File: config.mk
export PLATFORM = asap7
export DESIGN_NAME = riscv_soft_fetch_unit
export DESIGN_NICKNAME = d
export VERILOG_FILES = /design/src/rtl/riscv_soft_fetch_unit.sv
export SDC_FILE = /design/constraint.sdc
export NUM_CORES = 1
export LEC_CHECK = 0
export BUFFER_PORTS_ARGS = -buffer_cell BUFx3_ASAP7_75t_R
export CORE_MARGIN = 1
export CORE_UTILIZATION = 35
export CORNER = TC
export DETAILED_ROUTE_END_ITERATION = 7
export GPL_ROUTABILITY_DRIVEN = 0
export PLACE_DENSITY_LB_ADDON = 0.12
export SYNTH_ARGS = -nofsm -noshare
export SYNTH_HDL_FRONTEND = slang
export SYNTH_SLANG_ARGS = --single-unit
File: constraint.sdc
# times in ps, capacitances in fF
create_clock -name clk -period 1071 [get_ports clk]
set_clock_uncertainty 15 [all_clocks]
set_input_delay 107.1 -clock clk [delete_from_list [all_inputs] [get_ports clk]]
set_output_delay 107.1 -clock clk [all_outputs]
set_load 2 [all_outputs]
File: src/rtl/riscv_soft_fetch_unit.sv
// Instruction fetch stage: holds the PC, issues one word-indexed request per cycle
// to the instruction cache, and buffers responses in a 2-entry FIFO for decode.
module riscv_soft_fetch_unit #(
    parameter int                 XPR_LEN  = 32,
    parameter logic [XPR_LEN-1:0] RESET_PC = '0
) (
    input  logic               clk,
    input  logic               reset,
    input  logic               i_fetch_req_ready,
    output logic               i_fetch_req_valid,
    output logic [XPR_LEN-1:0] i_fetch_req_addr,
    input  logic               i_fetch_resp_valid,
    input  logic [XPR_LEN-1:0] i_fetch_resp_data,
    input  logic               redirect_valid,
    input  logic [XPR_LEN-1:0] redirect_pc,
    output logic               inst_valid,
    input  logic               inst_ready,
    output logic [XPR_LEN-1:0] inst_data,
    output logic [XPR_LEN-1:0] inst_pc
);

    localparam int DEPTH = 2;

    logic [XPR_LEN-1:0] pc_reg;
    logic [XPR_LEN-1:0] inflight_pc_reg;
    logic               inflight_reg;
    logic               kill_reg;
    logic               rd_ptr_reg;
    logic               wr_ptr_reg;
    logic [1:0]         count_reg;
    logic [XPR_LEN-1:0] buf_pc_reg   [DEPTH];
    logic [XPR_LEN-1:0] buf_inst_reg [DEPTH];

    logic               pop;
    logic               push;
    logic               accept;
    logic [2:0]         credits_used;
    logic [XPR_LEN-1:0] redirect_pc_aligned;

    assign redirect_pc_aligned = redirect_pc & ~XPR_LEN'(3);

    // A redirect hides the (about to be flushed) head so decode never consumes it.
    assign inst_valid = !reset && !redirect_valid && (count_reg != 2'd0);
    assign pop        = inst_valid && inst_ready;

    // Buffered entries plus the in-flight request must leave a slot for every
    // response, so the FIFO can never be pushed while full.
    assign credits_used      = {1'b0, count_reg} + {2'b00, inflight_reg} - {2'b00, pop};
    assign i_fetch_req_valid = !reset && !redirect_valid && (credits_used < 3'd2);
    assign i_fetch_req_addr  = pc_reg >> 2;
    assign accept            = i_fetch_req_valid && i_fetch_req_ready;

    assign push = !reset && !redirect_valid && i_fetch_resp_valid
                  && inflight_reg && !kill_reg;

    assign inst_data = reset ? '0 : buf_inst_reg[rd_ptr_reg];
    assign inst_pc   = reset ? '0 : buf_pc_reg[rd_ptr_reg];

    always_ff @(posedge clk) begin
        if (push) begin
            buf_pc_reg[wr_ptr_reg]   <= inflight_pc_reg;
            buf_inst_reg[wr_ptr_reg] <= i_fetch_resp_data;
        end
    end

    always_ff @(posedge clk) begin
        if (reset) begin
            pc_reg          <= RESET_PC;
            inflight_pc_reg <= '0;
            inflight_reg    <= 1'b0;
            kill_reg        <= 1'b0;
            rd_ptr_reg      <= 1'b0;
            wr_ptr_reg      <= 1'b0;
            count_reg       <= 2'd0;
        end else if (redirect_valid) begin
            pc_reg       <= redirect_pc_aligned;
            inflight_reg <= 1'b0;
            kill_reg     <= inflight_reg;
            rd_ptr_reg   <= 1'b0;
            wr_ptr_reg   <= 1'b0;
            count_reg    <= 2'd0;
        end else begin
            if (accept) begin
                inflight_reg    <= 1'b1;
                inflight_pc_reg <= pc_reg;
                kill_reg        <= 1'b0;
                pc_reg          <= pc_reg + XPR_LEN'(4);
            end else begin
                inflight_reg <= 1'b0;
            end

            if (push) begin
                wr_ptr_reg <= ~wr_ptr_reg;
            end
            if (pop) begin
                rd_ptr_reg <= ~rd_ptr_reg;
            end

            case ({push, pop})
                2'b10:   count_reg <= count_reg + 2'd1;
                2'b01:   count_reg <= count_reg - 2'd1;
                default: count_reg <= count_reg;
            endcase
        end
    end

endmodule

==> qor.yml, run 1 <==
route.m4.wl_um: 172
slowest_cell_on_the_critical_path: "DFFHQNx3"
num_rows: 70
post-synth-top-area-fraction_pct: 43.6
finish.net_count: 1178
rsz0062_at_grt: "no"
fp.dieArea_um2: 445
tritoncts: "done"
postLayoutSetupSlackWorst_ps: 491
post_route_m2_wirelength_mm: 1.30
dr_total_vias: 8842
timing.final.setup_violations: 0
start_util_pct: 35.4
worst_ep_arrival_time_ps: 458
critical_path.cell_chain: "BUFx3 -> OA211x2 -> BUFx3"
worst-setup-path-type: "register to output pin"
post_cts_resize_count: 0
routed-wl-m3_mm: 1.27
clk_path_buf_depth: 2
worst-endpoint-required_ps: 949
insertedDiodeCount: 0
dpl_worst_slack_ps: 539
critical-path-top-cell-by-count: "BUFx3"
fin_crit_ps: 580
seq_area_frac_synth_pct: 43.6
setup_repair_bufs_after_cts: 0
synthDistinctLibCells: 29
post-route-cell-area_um2: 148
grt_overflow_total: 0
mean_instance_size_in_the_synthesized_netlist_um2: 0.128
hp-class: "input pin to register"
min_to: "buf_inst_reg[0][12]"
vias_per_cell: 7.01
design.core.area_um2: 360
run_status: "finished, final reports clean"
finalMaxSlewViolations: 0
drt-total-wl_mm: 2.84
fin_total_pwr_mw: 0.585
reg2reg_depth: 7
setup.reg_to_reg.worst_slack_ps: 644
wire_per_inst_um: 2.25
dr.pass1.iters: 5
cts_made_buffers: 17
rr_startpoint: "count_reg[0]"
first_iter_violations: 211
cts_hold_repair.buffers: 0
final_layout_size_suffix_gt1_share_pct: 36.9
clkSinkCount: 191
synth.top_cells.by_count: "DFFHQNx1, NAND2x1, INVx1"
cp_max_fo: 64
timing_worst_slew_pin_value_ps: 264
htree_num_levels: 4
worst_hold_path.num_cells: 2
insertion_delay_ps: 88
crit-reg2reg-capture: "pc_reg[11]"
crit_path_end_kind: "output pin"
route.antenna.remaining_nets: 0
grt_util_all_layers_pct: 7.79
max-cap-violations: 0
largest_register_ff_count: 64
ys_dominant_reg_cell: "DFFHQNx1"
cell_with_the_most_instances_after_synthesis: "DFFHQNx1"
remaining_drc_errors: 0
timing.final.crit_share_pct: 54.1
dpl-instance-area_um2: 140
clk_root_buffer_cell: "BUFx4"
finalHoldViolations: 0
area_growth_pct: 16.1
die_width_um: 21.1
power.leakage_nw: 138
netlist_top_cells_area: "DFFHQNx1, NAND2x1, OA211x2"
worst_setup_hold_path_clk_slew_ps: 18
irDropWorstVdd_mv: 1.75
fin_tns_setup_ps: 0
f_max_mhz: 1730
slew-limit-headroom_pct: 17.5
first_global_vias: 8094
buffer_ports.inserted: 161
die_h_um: 21.1
postSynthRegisterBits: 191
grt_start_max_net_pins: 84
syn_area_um2: 128
synth-async-reset-ratio_pct: 0
synth_top_cell_by_area: "DFFHQNx1"
netlist_instances: 1000
worstHoldStart: "i_fetch_resp_data[12]"
global_route_wire_length_before_repair_mm: 4.43
power-per-cell-area_nw_per_um2: 3950
start_kind: "register"
dp_hpwl_mm: 1.86
largest_stage_delay_on_the_critical_path_ps: 140
synth-warning-count: 1
worst_hold_slack_ps: 24.0
top_level_ports: 168
[worst max-delay path by stage]
stage / end / from / depth (start not counted) / slack [ps]
final: inst_data[31] / register / 3 / 491
after global routing: inst_data[31] / register / 4 / 468
after CTS: inst_data[15] / register / 4 / 491
after detailed placement: pc_reg[11] / redirect_valid / 8 / 539
after global placement: pc_reg[11] / redirect_valid / 8 / 540
after floorplan: inst_pc[10] / reset / 5 / 675
[logic make-up after synthesis]
family          count (synthesis)  share of synthesized area (%)
xor+xnor                        3                          0.377
flops                         191                           43.6
buf+inv                       187                           8.44
compound gates                319                           26.7
other cells                     1                         0.0343
simple gates                  299                           20.8
[cell usage in the layout (no fill, tap or decap), types with 2 or more instances in the layout]
master / count
NOR2x1: 57
OR3x1: 15
AND2x2: 40
OA21x2: 67
OR2x2: 8
BUFx10: 18
BUFx24: 6
INVx1: 103
OA211x2: 90
BUFx3: 168
DFFHQNx1: 190
TIELOx1: 4
XOR2x2: 2
AOI211x1: 4
OAI21x1: 4
AO32x1: 20
AO21x1: 84
AOI21x1: 44
AND4x1: 6
NAND2x1: 130
INVx5: 2
INVx6: 2
OR4x1: 7
AND3x1: 32
AO22x1: 5
[worst max-delay path, delay by kind of cell (launching register included)]
| kind | cells | cell delay [ps] |
|---|---|---|
| flip-flops | 1 | 140 |
| buffers and inverters | 2 | 120 |
| AO/OA/AOI/OAI | 1 | 70 |
[stage by stage]
step	utilization (%)	instances
3_5_place_dp	39.0	1229
3_3_place_gp	39.0	1229
6_report	41.1	1261
4_1_cts	41.1	1261
5_1_grt	41.1	1261
2_1_floorplan	-	1003
[report_power, final]
part	internal, mW	leakage [nW]	total, mW	switching, mW
logic	0.0592	84.1	0.0979	0.0386
clock network	0.134	11.0	0.221	0.0866
registers	0.246	42.8	0.266	0.0203
[routing by layer]
| layer | share of wire (%) | track usage, % | vias to the layer above |
|---|---|---|---|
| M7 | 0 | 0 | - |
| M6 | 0 | 0 | 0 |
| M5 | 3.4 | 2.44 | 0 |
| M4 | 6.0 | 2.69 | 115 |
| M3 | 45 | 14.2 | 352 |
| M2 | 46 | 19.0 | 4799 |
| M1 | - | - | 3576 |
[final cells by class]
class / count / area (µm²)
Multi-Input combinational cell: 621 / 61.1
Tie cell: 4 / 0.175
Timing Repair Buffer: 169 / 14.8
Clock buffer: 26 / 6.52
Clock inverter: 6 / 1.11
Inverter: 104 / 4.58
Fill cell: 1852 / 212
Tap cell: 140 / 4.08
Sequential cell: 191 / 55.7
No activity file was read; power rests on OpenSTA's default activity.
==> run 2, diff against run 1 <==
==> constraint.sdc (replaced) <==
# times in ps, capacitances in fF
create_clock -name clk -period 525 [get_ports clk]
set_clock_uncertainty 15 [all_clocks]
set_input_delay 52.5 -clock clk [delete_from_list [all_inputs] [get_ports clk]]
set_output_delay 52.5 -clock clk [all_outputs]
set_load 2 [all_outputs]
==> qor.yml, run 2 (synthesized netlist as in run 1, its figures left out) <==
dp_hpwl_mm: 1.88  # +0.66%
worst_ep_arrival_time_ps: 363  # -95 ps
clk_path_buf_depth: 2  # unchanged
fin_total_pwr_mw: 1.15  # +97%
top_library_cells_by_usage_in_the_layout_fill_and_taps_aside: "DFFHQNx1, BUFx3, BUFx2"
run_status: "finished, final reports clean"
fp.dieArea_um2: 445  # unchanged
power.leakage_nw: 147  # +6.4%
design.core.area_um2: 360  # unchanged
worst-endpoint-required_ps: 458  # -491 ps
netSwitchingFraction_pct: 25.6  # +0.73 points
post-route-cell-area_um2: 157  # +6.1%
grt_util_all_layers_pct: 7.98  # +0.19 points
insertedDiodeCount: 0  # unchanged
power.switching_mw: 0.295  # +100%
insertion_delay_ps: 89  # about the same
finalMaxSlewViolations: 0  # unchanged
wire_per_inst_um: 2.09  # -7.5%
power.share.clock_pct: 33.7  # -4.1 points
top_level_ports: 168  # unchanged
die_h_um: 21.1  # unchanged
htree_num_levels: 4  # unchanged
tritoncts: "done"
fin_tns_setup_ps: 0  # unchanged
clkSinkCount: 191  # unchanged
mostFrequentLayoutCell: "DFFHQNx1"
rsz0062_at_grt: "no"
routed-wl-m3_mm: 1.36  # +7.2%
post_route_m2_wirelength_mm: 1.31  # +0.77%
f_max_mhz: 2320
dpl-instance-area_um2: 141  # +0.48%
first_global_vias: 8756  # +8.2%
power-per-cell-area_nw_per_um2: 7330  # +86%
route.antenna.remaining_nets: 0  # unchanged
hp-class: "input pin to register"
pwr-share-comb_pct: 19.2  # +2.5 points
final_layout_size_suffix_gt1_share_pct: 44.0  # +7.0 points
finalHoldViolations: 0  # unchanged
grt_overflow_total: 0  # unchanged
cp_max_fo: 34  # -47%
irDropWorstVdd_mv: 2.22  # +27%
first_iter_violations: 198  # -6.2%
post_cts_resize_count: 0  # unchanged
timing_worst_slew_pin_value_ps: 214  # -50.3 ps
route.m4.wl_um: 162  # -5.8%
dr_total_vias: 9347  # +5.7%
setup.reg_to_reg.worst_slack_ps: 115  # -529 ps
slew-limit-headroom_pct: 33.2  # +16 points
worst_hold_slack_ps: 6.06  # -18.0 ps
crit_path_end_kind: "output pin"
timing.final.setup_violations: 0  # unchanged
start_kind: "register"
worst-setup-path-type: "register to output pin"
timing.final.crit_share_pct: 82.0
largest_register_ff_count: 64  # unchanged
clk_root_buffer_cell: "BUFx4"
cts_made_buffers: 17  # unchanged
dr.pass1.iters: 3  # -2
max-cap-violations: 0  # unchanged
start_util_pct: 35.4  # unchanged
share_seq_of_total_power_pct: 47.1  # +1.6 points
cell_internal_pwr_mw: 0.857  # +95%
drt-total-wl_mm: 2.92  # +2.8%
remaining_drc_errors: 0  # unchanged
num_rows: 70  # unchanged
fin_crit_ps: 430
area_growth_pct: 23.1
buffer_ports.inserted: 161  # unchanged
grt_start_max_net_pins: 95  # +13%
finish.net_count: 1319  # +12%
global_route_wire_length_before_repair_mm: 4.59  # +3.7%
worst_setup_hold_path_clk_slew_ps: 18  # about the same
die_width_um: 21.1  # unchanged
vias_per_cell: 6.67  # -4.9%
run 2: cell count changes in the layout (fill, tap and decap cells not counted), sizes merged:
| cell | delta |
|---|---|
| CKINVDC | -2 |
| BUF | +140 |
| INV | +3 |
run 2: final timing paths:
kind,from,endpoint,cells after the start
worst min-delay path,i_fetch_resp_data[24],buf_inst_reg[0][24],4
worst min register to register,buf_pc_reg[0][8],buf_pc_reg[0][8],1
worst max register to register,pc_reg[3],pc_reg[31],8
worst max-delay path,register,inst_data[16],3
run 2: area by class of cell:
cell class                      instances  area, µm²
Fill cell                            1863        203
Multi-Input combinational cell        621       61.1
Sequential cell                       191       55.7
Timing Repair Buffer                  310       25.4
Clock buffer                           25       5.31
Inverter                              104       4.58
Tap cell                              140       4.08
Clock inverter                          7      0.700
Tie cell                                4      0.175
run 2: timing repair:
item	CTS	global route
endpoints found under the hold margin	99	24
hold buffers	113	23
setup buffers	0	0
run 2: power by group through the flow:
stage	Clock (mW)	Sequential, mW	Combinational, mW
floorplan	0	0.554	0.142
global placement	0	0.559	0.202
detailed placement	0	0.559	0.202
CTS	0.394	0.543	0.220
global route	0.407	0.545	0.234
finish	0.388	0.543	0.221
run 2: critical path, cell delays in order (launching register included):
cell and delay [ps]:
DFFHQNx3 116, BUFx3 67, OA211x2 54, BUFx3 23
run 2: per-stage QoR:
stage | instances | setup slack, ps | utilization (%)
5_1_grt | 1402 | 77.1 | 43.6
3_3_place_gp | 1234 | 135 | 39.2
2_1_floorplan | 1003 | 169 | -
6_report | 1402 | 94.7 | 43.6
4_1_cts | 1379 | 93.0 | 43.1
3_5_place_dp | 1234 | 134 | 39.2
run 2: metal layers:
metal / vias to the layer above / GRT usage, % / part of all wire, %
M1: 3858 / - / -
M2: 5022 / 19.3 / 45
M3: 358 / 15.1 / 46
M4: 109 / 2.62 / 5.5
M5: 0 / 2.10 / 3.0
M6: 0 / 0 / 0
M7: - / 0 / 0
